[src/rtl/unary_pkg.sv]
// Shared types and helpers for the unary operand serializer.
package unary_pkg;

   typedef enum logic [1:0] {IDLE, STREAM, GAP} ser_state_t;

   // Bits needed to hold 0..frame_len.
   function automatic int unsigned cnt_w(input int unsigned frame_len);
      return $clog2(frame_len + 1);
   endfunction

endpackage

[src/rtl/unary_channel_gen.sv]
// One unary channel: clamps and latches an operand on load, then emits a
// thermometer bit for the shared frame counter, plus the clamp flag.
module unary_channel_gen
   import unary_pkg::*;
#(
   parameter int unsigned WIDTH     = 8,
   parameter int unsigned FRAME_LEN = 8,
   parameter int unsigned CW        = cnt_w(FRAME_LEN)
) (
   input  logic             clk,
   input  logic             reset,
   input  logic             load,
   input  logic             stream_en,
   input  logic [CW-1:0]    cnt_d,
   input  logic [WIDTH-1:0] val_in,
   output logic             bit_o,
   output logic             sat_o
);

   logic [CW-1:0] val_q, val_d;
   logic          bit_q, bit_d;
   logic          sat_q, sat_d;
   logic          over_c;
   logic [CW-1:0] clamp_c;

   // Operand is judged against the counter value the next cycle will show.
   always_comb begin
      over_c  = val_in > WIDTH'(FRAME_LEN);
      clamp_c = over_c ? CW'(FRAME_LEN) : CW'(val_in);
      val_d   = load ? clamp_c : val_q;
      sat_d   = load ? over_c : sat_q;
      bit_d   = stream_en & (cnt_d < val_d);
   end

   always_ff @(posedge clk or negedge reset) begin
      if (!reset) begin
         val_q <= '0;
         bit_q <= 1'b0;
         sat_q <= 1'b0;
      end else begin
         val_q <= val_d;
         bit_q <= bit_d;
         sat_q <= sat_d;
      end
   end

   assign bit_o = bit_q;
   assign sat_o = sat_q;

endmodule

[src/rtl/unary_operand_serializer.sv]
// Accepts binary operand pairs and streams them as framed thermometer codes,
// with an idle gap after each frame so the downstream adder can close its count.
module unary_operand_serializer
   import unary_pkg::*;
#(
   parameter int unsigned WIDTH     = 8,
   parameter int unsigned FRAME_LEN = 8,
   parameter int unsigned GAP       = 1
) (
   input  logic             clk,
   input  logic             reset,
   input  logic             in_valid,
   output logic             in_ready,
   input  logic [WIDTH-1:0] a_val,
   input  logic [WIDTH-1:0] b_val,
   output logic             a,
   output logic             b,
   output logic [1:0]       ready,
   output logic             frame_done,
   output logic [1:0]       sat
);

   localparam int unsigned CW = cnt_w(FRAME_LEN);
   localparam int unsigned GW = cnt_w(GAP);

   ser_state_t    state_q, state_d;
   logic [CW-1:0] cnt_q, cnt_d;
   logic [GW-1:0] gap_cnt_q, gap_cnt_d;
   logic [1:0]    ready_q, ready_d;
   logic          frame_done_q, frame_done_d;
   logic          in_ready_q, in_ready_d;
   logic          accept_c;
   logic          load_c;
   logic          stream_en_c;

   // Next-state, counters and registered-output inputs.
   always_comb begin
      state_d      = state_q;
      cnt_d        = cnt_q;
      gap_cnt_d    = gap_cnt_q;
      frame_done_d = 1'b0;
      load_c       = 1'b0;
      accept_c     = in_valid & in_ready_q;

      case (state_q)
         unary_pkg::IDLE: begin
            if (accept_c) begin
               load_c  = 1'b1;
               cnt_d   = '0;
               state_d = unary_pkg::STREAM;
            end
         end
         unary_pkg::STREAM: begin
            if (cnt_q == CW'(FRAME_LEN - 1)) begin
               state_d      = unary_pkg::GAP;
               gap_cnt_d    = '0;
               frame_done_d = 1'b1;
            end else begin
               cnt_d = cnt_q + CW'(1);
            end
         end
         unary_pkg::GAP: begin
            if (gap_cnt_q == GW'(GAP - 1)) begin
               if (accept_c) begin
                  load_c  = 1'b1;
                  cnt_d   = '0;
                  state_d = unary_pkg::STREAM;
               end else begin
                  state_d = unary_pkg::IDLE;
               end
            end else begin
               gap_cnt_d = gap_cnt_q + GW'(1);
            end
         end
         default: state_d = unary_pkg::IDLE;
      endcase

      stream_en_c = (state_d == unary_pkg::STREAM);
      ready_d     = stream_en_c ? 2'b11 : 2'b00;
      in_ready_d  = (state_d == unary_pkg::IDLE) |
                    ((state_d == unary_pkg::GAP) & (gap_cnt_d == GW'(GAP - 1)));
   end

   always_ff @(posedge clk or negedge reset) begin
      if (!reset) begin
         state_q      <= unary_pkg::IDLE;
         cnt_q        <= '0;
         gap_cnt_q    <= '0;
         ready_q      <= 2'b00;
         frame_done_q <= 1'b0;
         in_ready_q   <= 1'b0;
      end else begin
         state_q      <= state_d;
         cnt_q        <= cnt_d;
         gap_cnt_q    <= gap_cnt_d;
         ready_q      <= ready_d;
         frame_done_q <= frame_done_d;
         in_ready_q   <= in_ready_d;
      end
   end

   unary_channel_gen #(.WIDTH(WIDTH), .FRAME_LEN(FRAME_LEN), .CW(CW)) u_chan_a (
      .clk       (clk),
      .reset     (reset),
      .load      (load_c),
      .stream_en (stream_en_c),
      .cnt_d     (cnt_d),
      .val_in    (a_val),
      .bit_o     (a),
      .sat_o     (sat[0])
   );

   unary_channel_gen #(.WIDTH(WIDTH), .FRAME_LEN(FRAME_LEN), .CW(CW)) u_chan_b (
      .clk       (clk),
      .reset     (reset),
      .load      (load_c),
      .stream_en (stream_en_c),
      .cnt_d     (cnt_d),
      .val_in    (b_val),
      .bit_o     (b),
      .sat_o     (sat[1])
   );

   assign in_ready   = in_ready_q;
   assign ready      = ready_q;
   assign frame_done = frame_done_q;

endmodule

[config.mk]
export PLATFORM = ihp-sg13g2
export DESIGN_NAME = unary_operand_serializer
export DESIGN_NICKNAME = d
export VERILOG_FILES = /design/src/rtl/unary_pkg.sv /design/src/rtl/unary_channel_gen.sv /design/src/rtl/unary_operand_serializer.sv
export SDC_FILE = /design/constraint.sdc
export NUM_CORES = 1
export LEC_CHECK = 0
export BUFFER_PORTS_ARGS = -buffer_cell sg13g2_buf_2
export CAP_MARGIN = 25
export CELL_PAD_IN_SITES_DETAIL_PLACEMENT = 0
export CELL_PAD_IN_SITES_GLOBAL_PLACEMENT = 2
export CORE_MARGIN = 20
export CORE_UTILIZATION = 30
export DETAILED_ROUTE_END_ITERATION = 16
export PLACE_DENSITY = 0.77
export SETUP_SLACK_MARGIN = 0.3
export SYNTH_ARGS = -nofsm -noshare
export SYNTH_HDL_FRONTEND = slang
export SYNTH_SLANG_ARGS = --single-unit
[constraint.sdc]
create_clock -name clk -period 1.7 [get_ports clk]
set_clock_uncertainty 0.15 [all_clocks]
set_input_delay 0 -clock clk [delete_from_list [all_inputs] [get_ports clk]]
set_output_delay 0 -clock clk [all_outputs]
set_load 0.01 [all_outputs]
Yosys cells after proc, flatten, opt, wreduce, memory -nomap -nowiden
Index checks and enable logic that the tools add are counted.

Input port bits: 19. Logic and storage cells: 53. Register bits after elaboration: 23. Output and inout port bits: 8.

Mux-type cells: 22. Eq/ne operators: 5. $lt $le $gt $ge: 4. Bitwise logic cells: 6. Add/sub/neg operators: 2. Reduce and logical (&&, ||, !) cells: 2.

Operators by type and width (number): 4-bit 2-to-1 mux (7); 8-bit by 4-bit > comparator with 1-bit output, second input constant (2); 4-bit case mux with 3 select lines (1); 4-bit less-than comparator (2); 2-bit 2-to-1 mux (4); 1-bit 2-to-1 mux (7); 2-bit case mux with 3 select lines (1); 4-bit by 1-bit adder with 4-bit output, second input constant (1); 1-bit bitwise AND (4); 2-bit by 1-bit equality test with 1-bit output, second input constant (2); 2-bit equality test, second input constant (2); 4-bit by 3-bit equality test with 1-bit output, second input constant (1); 2-bit logical NOT (2); 1-bit case mux with 2 select lines (2); 1-bit adder, second input constant (1); 1-bit inverter (1); 1-bit bitwise OR (1).

Depth between registers and ports, before layout
Gate-level depths: netlist of run 1.

Word-level depth: 7. Depth in mapped cells: 8.

By module
A second synthesis of run 1 with hierarchy kept.

Cells, all modules: 130. Area, all modules: 2024.8 µm².

By module, submodules not included: unary_channel_gen (area an instance 649.5 µm², seq. area each 293.9 µm², times used 2, cells an instance 45); unary_operand_serializer (area an instance 725.8 µm², seq. area each 440.9 µm², times used 1, cells an instance 40).

Worst setup path before layout of run 1
No wires, ideal clock.

Path kind: reg2reg. Start: register ready[0] (netlist name). End: register u_chan_a.bit_q (netlist: u_chan_a.bit_o). Data required time: 1.412 ns. Stages on the path, launching flop included: 7. Path buffers: 0. Arrival: 0.994 ns. Period minus slack after synthesis: 1.282 ns. Setup slack: 0.418 ns. Cells stage by stage: dfrbpq_1 nand3b_1 nor4_2 a22oi_1 nor3_2 o21ai_1 a221oi_1.

RTL lines: end signal: assignment (RTL line unary_channel_gen.sv:42) `bit_q <= bit_d;`; end: declaration (RTL line unary_channel_gen.sv:21) `logic bit_q, bit_d;`.

Worst setup path after layout of run 1
Start: register state_q[1]. End: register u_chan_a.bit_q (netlist: u_chan_a.bit_o).

Elaborated cells between the ends (all ways): 13. Classes of those cells: order compare (1); eq/ne (3); mux (7); bitwise (1); reduce/logical (1).

RTL lines: start: declaration (RTL line unary_operand_serializer.sv:26) `ser_state_t state_q, state_d;`; start signal: assignment (RTL line unary_operand_serializer.sv:86) `state_q <= unary_pkg::IDLE;`; start signal: assignment (RTL line unary_operand_serializer.sv:93) `state_q <= state_d;`; 2-bit equality test, or another cell as far along (RTL line unary_operand_serializer.sv:45) `case (state_q)`; 4-bit case mux with 3 select lines * (RTL line unary_operand_serializer.sv:45); named net cnt_d[2] (RTL line unary_operand_serializer.sv:27) `logic [CW-1:0] cnt_q, cnt_d;`; 4-bit less-than comparator * (RTL line unary_channel_gen.sv:32) `bit_d = stream_en & (cnt_d < val_d);`; 1-bit bitwise AND * (RTL line unary_channel_gen.sv:32); named net u_chan_a.bit_d (RTL line unary_channel_gen.sv:21).

Mark *: on every way through the listed nets, which the timed path passes. The rest lies on a longest branch. A chain may end at the register's enable or synchronous reset.

==> impl_results.md, run 1 <==
- Slew headroom: 0.9029
- CTS H-tree lvls: 2
- RSZ-0062 raised after global routing: true
- Die height: 120.0 microns
- GPL Wtd Cong: 0.4531
- Hold_ws: ~0.0022 ns
- CTS tree: built
- Initial antenna violation count: 0
- Reg2Reg Setup Slack: around 0.34 ns
- DP Area: 2146 sq um
- Fin util: 0.4181
- Buffers added on ports: 26
- Ratio of cells with drive above 1 in the final layout: 0.2560
- Fin nets: between 150 and 200
- Design area: 2518 sq um
- WP data required: 1.61 ns
- Final min period: 1.358 ns
- Total CTS buffers: 5
- Overflow after GRT: 0
- Yosys reg bits: 21
- Post-synth cell types: 26
- Global Route Usage Sum: 0.03848
- CP Max Fanout: 7
- Outcome: complete, no violations
- Biggest regs: cnt_q (4), u_chan_a.val_q (4), u_chan_b.val_q (4)
- Pins over their fanout limit: 0
- DP HPWL: 2.994 mm
- Peak supply drop: 1.891 mV
- Antenna viol nets, final: 0
- CTS Sinks: 21
- Syn nets: about 140
- Tap cells: 0
- DRT Wirelength: 3.931 mm
- Root Buffer: buf_4
- Endpoints failing hold: 0
- Die width: 120.0 microns
- Max Clk Rate: 736.3 MHz
- Vias per cell: 5.762
- Worst-Skew Late Latency: roughly 0.19 ns
- Static Leak: 230.3 nW
- Max-Cap Viols: 0
- Die footprint: 14400 sq um
- Vias: 968
- Sequential fraction of the synthesis area: 0.5360
- Yosys top cell area share: 0.5360
- Synth area leader: dfrbpq_1
- Tcrit/Tclk final: 0.7989
- Cell area power density: around 640 nW/um^2
- Clock Tree Buf Depth: 2
- Post-Syn Area per Cell: 16.27 sq um
- Initial Util: 0.3187
- First-pass DRT Iterations: 4
- Main area contributors after synthesis: dfrbpq_1, nand2_1, o21ai_1, a21oi_1, and2_1
- Critical path class: flip-flop to flip-flop
- Layout area overhead: 31.19%
- Mapped Area: between 1500 and 2000 sq um
- Startpoint Class: flip-flop
- Core Rows: 20
- Slew Viols, Final: 0
- Yosys warns: 1
- Least-Margin Pin Slew: approximately 0.24 ns
- Largest net degree at the start of global routing: 9
- ANT cells: 0
- Core Box Area: 6024 sq um
- TNS Setup: 0 ns
- Initial DRC Count: 49
- Number of placed I/O pins: 27
- Pwr Total: 0.001603 W
- Final Setup Violations: 0
- Residual DRC count: 0
- Wire per inst: between 20 and 25 microns
- Clock-pin slew on the worst setup and hold paths: 0.04 ns
- CP Data Arrival Time: 1.26 ns
- Crit path capture type: flip-flop
- Hold Crit Class: primary input to flip-flop
- Post-Synthesis Cells: 118
- Vias in the first global route: 925
- First-pass GRT wire length: slightly below 6 mm
-- cell usage in the layout (no fill, tap or decap), types with 3 or more instances in the layout --
master         Yosys  routed
a21oi_1            9       7
and2_1             6       6
nand2_1           13      12
nor2b_1            5       5
buf_1              5       9
dlygate4sd3_1      0      11
inv_1              9      12
buf_4              0       6
nand3_1            3       3
dfrbpq_1          21      20
nor2_1             7       7
nand2b_1           3       3
buf_2              2      27
a22oi_1            5       5
o21ai_1           10      10
-- worst max-delay path: stages (launching register included) --
cell and delay (ns):
dfrbpq_1 0.20, nand2b_1 0.20, nor2_1 0.17, mux2_1 0.19, nand2_1 0.07, inv_1 0.05, and2_1 0.07, a221oi_1 0.13
-- synthesized netlist by cell type --
| cell | count |
|---|---|
| nand4_1 | 1 |
| a21oi_1 | 9 |
| dfrbpq_1 | 21 |
| nand3_1 | 3 |
| buf_1 | 5 |
| buf_2 | 2 |
| or4_1 | 2 |
| and2_1 | 6 |
| nor3_1 | 3 |
| inv_1 | 9 |
| o21ai_1 | 10 |
| nor3_2 | 1 |
| nand2_1 | 13 |
| or2_1 | 1 |
| nand3b_1 | 2 |
| a221oi_1 | 2 |
| nor4_2 | 1 |
| nor2b_1 | 5 |
| and3_1 | 1 |
| mux2_1 | 1 |
| nor4_1 | 1 |
| a22oi_1 | 5 |
| nor2_1 | 7 |
| nand2b_1 | 3 |
| or3_1 | 2 |
| a21o_1 | 2 |
-- power by group --
group | switching, W | internal, W
Combinational | 0.000264 | 0.000207
Sequential | 0.0000574 | 0.000853
Clock | 0.000108 | 0.000113
Total | 0.000429 | 0.00117
-- stage by stage --
step / std cells / worst slack, ns
2_1_floorplan: 118 / 0.4175
3_3_place_gp: 143 / 0.2083
3_5_place_dp: 143 / 0.2018
4_1_cts: 163 / 0.3145
5_1_grt: 168 / 0.2613
6_report: 168 / 0.3419
-- worst paths after layout --
check / start / endpoint / depth (start not counted)
max: state_q[1] / u_chan_a.bit_o / 7
min reg2reg: gap_cnt_q / gap_cnt_q / 2
min: b_val[5] / u_chan_b.val_q[0] / 5
min in group asynchronous: reset / u_chan_b.sat_o / 2
max in group asynchronous: reset / u_chan_a.val_q[1] / 3
max reg2reg: state_q[1] / u_chan_a.bit_o / 7
-- logic make-up after synthesis --
kind of cell	count (synthesis)	synth area share
compound gates	28	0.1464
buf+inv	16	0.05388
flops	21	0.5360
mux	1	0.009453
simple gates	52	0.2543
-- routing by layer --
metal   track usage  wire, microns
Metal5            0              0
Metal2       0.1093           2438
Metal3      0.05218           1456
Metal4            0             35
-- timing repair --
action | 4_1_cts | 5_1_grt
endpoints found under the setup margin | 2 | 2
hold buffers | 11 | 0
gates resized for setup | 3 | 7
pin swaps | 0 | 6
setup buffers | 1 | 5
endpoints found under the hold margin | 17 | 0
-- layout make-up --
| class | count | area (sq um) |
|---|---|---|
| Clock inverter | 3 | 16.33 |
| Multi-Input combinational cell | 81 | 821.9 |
| Timing Repair Buffer | 49 | 528.0 |
| Clock buffer | 5 | 72.58 |
| Fill cell | 387 | 3505 |
| Inverter | 9 | 48.99 |
| Sequential cell | 21 | 1031 |
No activity file was read; power rests on OpenSTA's default activity.
==> inputs of run 2 (changes only) <==
Clock period 1.7 ns to 1.4 ns, I/O delays scaled along.
==> run 2 against run 1 <==
  * The flow now finishes with violations (negative setup slack)
  * Flip-flop and latch count did not move
  * Sequential power rose by 22%
  * Via count rose by 5.8%
  * Non-clock buffer count rose by 20
  * Final cell count rose by 12%
  * Clock-buffer cell count did not move
  * Core utilization rose by 4.3 points
  * Global-route usage rose by 0.54 points
  * Combinational power rose by 57%
  * Clock power rose by 27%
  * First-iteration DRC count rose by 6.1%
  * Highest routed layer unchanged
==> impl_results.md, run 2 (same netlist as run 1, synthesis figures left out) <==
- Biggest regs: cnt_q (4), u_chan_a.val_q (4), u_chan_b.val_q (4) (unchanged)
- Fin nets: 206 (was 186)
- Largest net degree at the start of global routing: 9 (unchanged)
- Buffers added on ports: 26 (unchanged)
- Root Buffer: buf_4 (unchanged)
- Reg-to-reg critical path startpoint: ready[0] (was state_q[1])
- CTS H-tree lvls: 2 (unchanged)
- DP HPWL: 3.180 mm (was 2.994 mm)
- Reg2Reg Setup Slack: -0.007 ns (was 0.34 ns)
- Die footprint: 14400 sq um (unchanged)
- Hold Crit Class: primary input to flip-flop (unchanged)
- Core Rows: 20 (unchanged)
- Vias: 1024 (was 968)
- Critical path class: flip-flop to flip-flop (unchanged)
- Initial Util: 0.3187 (unchanged)
- DRT Wirelength: 4.445 mm (was 3.931 mm)
- Die height: 120.0 microns (unchanged)
- Core Box Area: 6024 sq um (unchanged)
- Tap cells: 0 (unchanged)
- Placed Cells: 153 (was 143)
- Hold depth: 4 (was 5)
- Peak supply drop: 3.725 mV (was 1.891 mV)
- CP Max Fanout: 5 (was 7)
- Residual DRC count: 0 (unchanged)
- Pwr Total: 0.002128 W (was 0.001603 W)
- Overflow after GRT: 0 (unchanged)
- ANT cells: 0 (unchanged)
- Slew headroom: 0.9042 (was 0.9029)
- Global Route Usage Sum: 0.04383 (was 0.03848)
- R2R Path End: u_chan_b.bit_o (was u_chan_a.bit_o)
- Slew Viols, Final: 0 (unchanged)
- Max-Cap Viols: 0 (unchanged)
- Startpoint Class: flip-flop (unchanged)
- Least-Margin Pin Slew: 0.2401 ns (was 0.2435 ns)
- First-pass DRT Iterations: 4 (unchanged)
- Final Setup Violations: 2 (was 0)
- CTS Sinks: 21 (unchanged)
- Antenna viol nets, final: 0 (unchanged)
- Vias in the first global route: 1033 (was 925)
- Initial antenna violation count: 0 (unchanged)
- First-pass GRT wire length: 6.645 mm (was 5.911 mm)
- Worst-Skew Late Latency: 0.20 ns (was 0.19 ns)
- RSZ-0062 raised after global routing: true (unchanged)
- Max Clk Rate: 710.6 MHz (was 736.3 MHz)
- Static Leak: 217.3 nW (was 230.3 nW)
- Cell Count, Final, Fillers Out: 188 (was 168)
- Crit path capture type: flip-flop (unchanged)
- Layout area overhead: 44.71% (was 31.19%)
- Clock-pin slew on the worst setup and hold paths: 0.04 ns (about the same)
- Tcrit/Tclk final: 1.005 (was 0.7989)
- TNS Setup: -0.01429 ns (was 0 ns)
- Hold_ws: 0.04969 ns (was 0.002172 ns)
- Pins over their fanout limit: 0 (unchanged)
- Cell area power density: 765.9 nW/um^2 (was 636.4 nW/um^2)
- Hold endpoint: u_chan_b.val_q[3] (was u_chan_b.val_q[0])
- Wire per inst: 23.64 microns (was 23.40 microns)
- Most common cell after layout, fill and taps aside: buf_2 (unchanged)
- Failing checks: negative setup slack
- Min-delay src: b_val[5] (unchanged)
- Crit path setup slack, layout: -0.007325 ns (was 0.3419 ns)
- Clock Tree Buf Depth: 2 (unchanged)
- Vias per cell: 5.447 (was 5.762)
- Endpoints failing hold: 0 (unchanged)
- Ratio of cells with drive above 1 in the final layout: 0.3457 (was 0.2560)
- Most frequent cells in the layout: buf_2, dfrbpq_1, buf_1, dlygate4sd3_1, o21ai_1 (was buf_2, dfrbpq_1, inv_1, nand2_1, dlygate4sd3_1)
- GPL Wtd Cong: 0.4531 (unchanged)
- Worst slack at placement: 0.009923 ns (was 0.2018 ns)
- Initial DRC Count: 52 (was 49)
- CP Data Arrival Time: 1.32 ns (was 1.26 ns)
- R2r worst-path depth: 8 (was 7)
- CTS tree: built (unchanged)
- Final min period: 1.407 ns (was 1.358 ns)
- Outcome: finished, violations left (was complete, no violations)
- Total CTS buffers: 5 (unchanged)
- Number of placed I/O pins: 27 (unchanged)
- WP data required: 1.32 ns (was 1.61 ns)
- Die width: 120.0 microns (unchanged)
## run 2: changes by cell type in the layout (fill, tap and decap cells not counted), moves of 3 or more
cell,delta
inv_2,+3
buf_2,+6
nand2_1,-6
buf_8,+4
inv_1,-3
nand2_2,+6
buf_1,+11
## run 2: layer usage
| metal | vias up | share of wire | global-route usage | routed length, microns |
|---|---|---|---|---|
| Metal4 | 0 | 0.028 | 0 | 123 |
| Metal3 | 21 | 0.36 | 0.05697 | 1597 |
| Metal5 | - | 0 | 0 | 0 |
| Metal2 | 445 | 0.61 | 0.1278 | 2725 |
| Metal1 | 558 | - | - | - |
## run 2: power breakdown
part | total, W | switching, W | internal (W)
combinational | 0.000739 | 0.000375 | 0.000364
clock | 0.000283 | 0.000145 | 0.000138
sequential | 0.00111 | 0.0000705 | 0.00104
## run 2: worst max-delay path by stage
stage                          from             end  slack (ns)  cells after the start
after floorplan            ready[0]  u_chan_a.bit_o        0.12                      6
after global placement    gap_cnt_q  u_chan_a.bit_o        0.02                      7
after detailed placement   ready[0]  u_chan_a.bit_o        0.01                      7
after CTS                  ready[0]  u_chan_a.bit_o        0.02                      7
after global routing       ready[0]  u_chan_a.bit_o       -0.11                      7
final                      ready[0]  u_chan_b.bit_o      -0.007                      8
## run 2: stage by stage
stage,util,area [sq um]
6_report,0.4611,2778
5_1_grt,0.4611,2778
4_1_cts,0.4286,2582
3_5_place_dp,0.3708,2234
3_3_place_gp,0.3708,2234
2_1_floorplan,-,1920
## run 2: timing repair
action / in CTS / in global routing
endpoints found under the setup margin: 14 / 17
hold buffers: 11 / 0
pin swaps: 7 / 8
resized for setup: 11 / 21
hold endpoints to repair: 15 / 0
setup buffers: 6 / 10
## run 2: area by class of cell
cell class	instances	area (sq um)
fill	374	3246
sequential	21	1031
multi-input combinational	81	861.8
timing repair buffer	69	742.1
clock buffer	5	72.58
inverter	9	54.43
clock inverter	3	16.33
## run 2: worst max-delay path, stage by stage (launching register included)
cell and delay [ns]:
dfrbpq_2 0.19, nand3b_1 0.16, buf_1 0.11, or2_2 0.19
buf_8 0.10, a22oi_1 0.12, a21oi_2 0.06, o21ai_1 0.10
a221oi_1 0.09
==> inputs of run 3 (changes only) <==
--- a/config.mk
+++ b/config.mk
@@ -7,2 +7,3 @@
 export LEC_CHECK = 0
+export ABC_AREA = 1
 export BUFFER_PORTS_ARGS = -buffer_cell sg13g2_buf_2
@@ -12,5 +13,5 @@
 export CORE_MARGIN = 20
-export CORE_UTILIZATION = 30
+export CORE_UTILIZATION = 33
 export DETAILED_ROUTE_END_ITERATION = 16
-export PLACE_DENSITY = 0.77
+export PLACE_DENSITY = 0.86
 export SETUP_SLACK_MARGIN = 0.3
==> constraint.sdc (replaced) <==
create_clock -name clk -period 1.4 [get_ports clk]
set_clock_uncertainty 0.15 [all_clocks]
set_input_delay 0.42 -clock clk [delete_from_list [all_inputs] [get_ports clk]]
set_output_delay 0.42 -clock clk [all_outputs]
set_load 0.01 [all_outputs]
==> run 3 against run 2 <==
  * The flow now finishes without violations
  * Total power up 13%
  * Core utilization up 4.1 points
  * Largest power group unchanged
  * Worst hold slack better by 0.090 ns
  * Critical path depth up 5
==> impl_results.md, run 3 <==
- Clock power share: 0.112 (was 0.133)
- Crit-path most repeated cell: buf_1
- Initial Util: 0.3488 (was 0.3187)
- WP data required: 1.31 ns (was 1.32 ns)
- Cell area power density: 804.8 nW/um^2 (was 765.9 nW/um^2)
- CP Data Arrival Time: 1.25 ns (was 1.32 ns)
- Critical path class: flip-flop to flip-flop (unchanged)
- Yosys top cell area share: 0.4956 (was 0.5360)
- CP Max Fanout: 4 (was 5)
- Compound-Gate Fraction of Synth Area: 0.05070 (was 0.1464)
- Share of total power in combinational logic: 0.415 (was 0.347)
- Count leader, synth: nand2_1 (was dfrbpq_1)
- Synth cell count leaders: nand2_1, nor2_1, dfrbpq_1, inv_1, nand3_1 (was dfrbpq_1, nand2_1, o21ai_1)
- Endpoints failing hold: 0 (unchanged)
- Post-synth cell types: 19 (was 26)
- Vias: 1133 (was 1024)
- CP delay by family, top: buffers and inverters (was compound AO/OA/AOI/OAI gates)
- Final Setup Violations: 0 (was 2)
- Most common cell after layout, fill and taps aside: buf_1 (was buf_2)
- Outcome: complete, no violations (was finished, violations left)
- Root Buffer: buf_4 (unchanged)
- Yosys reg bits: 21 (unchanged)
- TNS Setup: 0 ns (was -0.01429 ns)
- Initial DRC Count: 85 (was 52)
- Yosys warns: 1 (unchanged)
- Simple logic cell fraction of the synthesized area: 0.3584 (was 0.2543)
- CTS H-tree lvls: 2 (unchanged)
- Global Route Usage Sum: 0.04446 (was 0.04383)
- Die width: 119.3 microns (was 120.0 microns)
- Layout area overhead: 43.88% (was 44.71%)
- Max Clk Rate: 745.7 MHz (was 710.6 MHz)
- Crit path capture type: flip-flop (unchanged)
- DRT Wirelength: 4.348 mm (was 4.445 mm)
- Largest net degree at the start of global routing: 9 (unchanged)
- Main area contributors after synthesis: dfrbpq_1, nand2_1, nor2_1, inv_1, nand3_1 (was dfrbpq_1, nand2_1, o21ai_1, a21oi_1, and2_1)
- Mapped Area: 2076 sq um (was 1920 sq um)
- Core Rows: 20 (unchanged)
- Clock-pin slew on the worst setup and hold paths: 0.04 ns (about the same)
- CTS Sinks: 21 (unchanged)
- Number of placed I/O pins: 27 (unchanged)
- XOR/XNOR Fraction of Synth Area: 0 (unchanged)
- Residual DRC count: 0 (unchanged)
- Proportion of synthesized area in mux cells: 0.009615 (was 0.009453)
- Tcrit/Tclk final: 0.9578 (was 1.005)
- Vias per cell: 4.842 (was 5.447)
- First-pass DRT Iterations: 4 (unchanged)
- DP HPWL: 3.235 mm (was 3.180 mm)
- Hold-fix buffers, CTS: 0 (was 11)
- Most frequent cells in the layout: buf_1, buf_2, inv_1, dfrbpq_1, nor2_1 (was buf_2, dfrbpq_1, buf_1, dlygate4sd3_1, o21ai_1)
- Initial antenna violation count: 0 (unchanged)
- Primary FF master, synth: dfrbpq_1 (unchanged)
- Sequential fraction of the synthesis area: 0.4956 (was 0.5360)
- Fin nets: 252 (was 206)
- Least-Margin Pin Slew: 0.1630 ns (was 0.2401 ns)
- Sw Ratio: 0.2840 (was 0.2771)
- Overflow after GRT: 0 (unchanged)
- Die footprint: 14230 sq um (was 14400 sq um)
- Design area: 2987 sq um (was 2778 sq um)
- Net Switching: 0.0006827 W (was 0.0005896 W)
- Critical path cell sequence: inv_4 -> nand3_1 -> buf_1 -> buf_1 -> buf_1 -> buf_1 -> buf_1 -> buf_1 -> buf_1 -> buf_1 -> buf_1 -> buf_2 -> o21ai_1 (was nand3b_1 -> buf_1 -> or2_2 -> buf_8 -> a22oi_1 -> a21oi_2 -> o21ai_1 -> a221oi_1)
- Internal: 0.001721 W (was 0.001538 W)
- Antenna viol nets, final: 0 (unchanged)
- Worst-Skew Late Latency: 0.19 ns (was 0.20 ns)
- GPL Wtd Cong: 0.4757 (was 0.4531)
- Syn nets: 169 (was 137)
- Total CTS buffers: 5 (unchanged)
- Wire per inst: 18.58 microns (was 23.64 microns)
- Fin util: 0.5018 (was 0.4611)
- CTS tree: built (unchanged)
- Largest family of logic cells by synthesized area: simple AND/OR/NAND/NOR gates (unchanged)
- Hold Crit Class: flip-flop to flip-flop (was primary input to flip-flop)
- Post-Synthesis Cells: 150 (was 118)
- Biggest regs: cnt_q (4), u_chan_a.val_q (4), u_chan_b.val_q (4) (unchanged)
- Seq pwr share: 0.473 (was 0.520)
- Core Box Area: 5951 sq um (was 6024 sq um)
- Slew Viols, Final: 0 (unchanged)
- Max-Cap Viols: 0 (unchanged)
- Startpoint Class: flip-flop (unchanged)
- Buffers added on ports: 26 (unchanged)
- Ratio of cells with drive above 1 in the final layout: 0.3718 (was 0.3457)
- Vias in the first global route: 1102 (was 1033)
- DP Area: 2502 sq um (was 2234 sq um)
- First-pass GRT wire length: 6.804 mm (was 6.645 mm)
- ANT cells: 0 (unchanged)
- Critical Path Max Stage Delay: 0.20 ns (was 0.19 ns)
- Final min period: 1.341 ns (was 1.407 ns)
- CP max stage cell: dfrbpq_2 (unchanged)
- Peak supply drop: 13.54 mV (was 3.725 mV)
- Pins over their fanout limit: 0 (unchanged)
- Clock Tree Buf Depth: 2 (unchanged)
- Slew headroom: 0.9350 (was 0.9042)
- Buf+Inv Stages, Crit Path: 11 (was 2)
- Pwr Total: 0.002404 W (was 0.002128 W)
- Die height: 119.3 microns (was 120.0 microns)
- Tap cells: 0 (unchanged)
- RSZ-0062 raised after global routing: true (unchanged)
- Static Leak: 201.9 nW (was 217.3 nW)
- Synth area leader: dfrbpq_1 (unchanged)
- Post-Syn Area per Cell: 13.84 sq um (was 16.27 sq um)
run 3: power by group through the flow:
stage	clock [W]	combinational, W	sequential, W
after global placement	0	0.000729	0.00114
final	0.000270	0.000998	0.00114
after detailed placement	0	0.000741	0.00115
after global routing	0.000301	0.00111	0.00115
after floorplan	0	0.000491	0.00114
after CTS	0.000277	0.000854	0.00114
run 3: per-layer routing:
layer / global-route usage / wire length (microns) / part of all wire / up-vias
Metal2: 0.1324 / 2734 / 0.63 / 472
Metal3: 0.05588 / 1545 / 0.36 / 17
Metal1: - / - / - / 644
Metal5: 0 / 0 / 0 / -
Metal4: 0 / 68 / 0.016 / 0
run 3: final cells by class:
cell class	instances	area, sq um
Timing Repair Buffer	81	774.7
Inverter	22	127.0
Clock buffer	5	72.58
Sequential cell	21	1031
Multi-Input combinational cell	102	965.3
Clock inverter	3	16.33
Fill cell	363	2965
run 3: logic make-up after synthesis:
logic type             count (synthesis)
AO/OA/AOI/OAI                         11
buffers and inverters                 27
multiplexers                           1
flip-flops                            21
AND/OR/NAND/NOR                       90
run 3: path summary, 6_finish.rpt:
kind                           start             end  slack (ns)  cells after the start
setup / recovery            ready[0]      state_q[1]        0.06                     13
hold / removal             gap_cnt_q       gap_cnt_q        0.14                      2
setup reg to reg            ready[0]      state_q[1]        0.06                     13
hold reg to reg            gap_cnt_q       gap_cnt_q        0.14                      2
max in group asynchronous      reset  u_chan_a.sat_o        0.58                      2
min in group asynchronous      reset  u_chan_a.bit_o        0.31                      1
run 3: worst reg2reg max path, stage delays in order (launching register included):
cell and delay (ns):
dfrbpq_2 0.20, inv_4 0.03, nand3_1 0.13, buf_1 0.11
buf_1 0.07, buf_1 0.06, buf_1 0.06, buf_1 0.06
buf_1 0.06, buf_1 0.07, buf_1 0.07, buf_1 0.06
buf_2 0.07, o21ai_1 0.03
run 3: stage by stage:
stage	worst slack, ns	std cells	hold WS [ns]
finish	0.05905	234	0.1401
global route	-0.006050	234	0.1556
CTS	0.09449	225	0.1377
detailed placement	-0.1055	194	0.1268
global placement	-0.08682	194	0.1223
floorplan	0.08643	150	0.1053
run 3: what timing repair did:
action / in CTS / in global routing
setup buffers: 23 / 9
resized for setup: 13 / 18
hold endpoints to repair: 0 / 0
cloned: 0 / 0
endpoints found under the setup margin: 16 / 16
pin swaps: 11 / 8
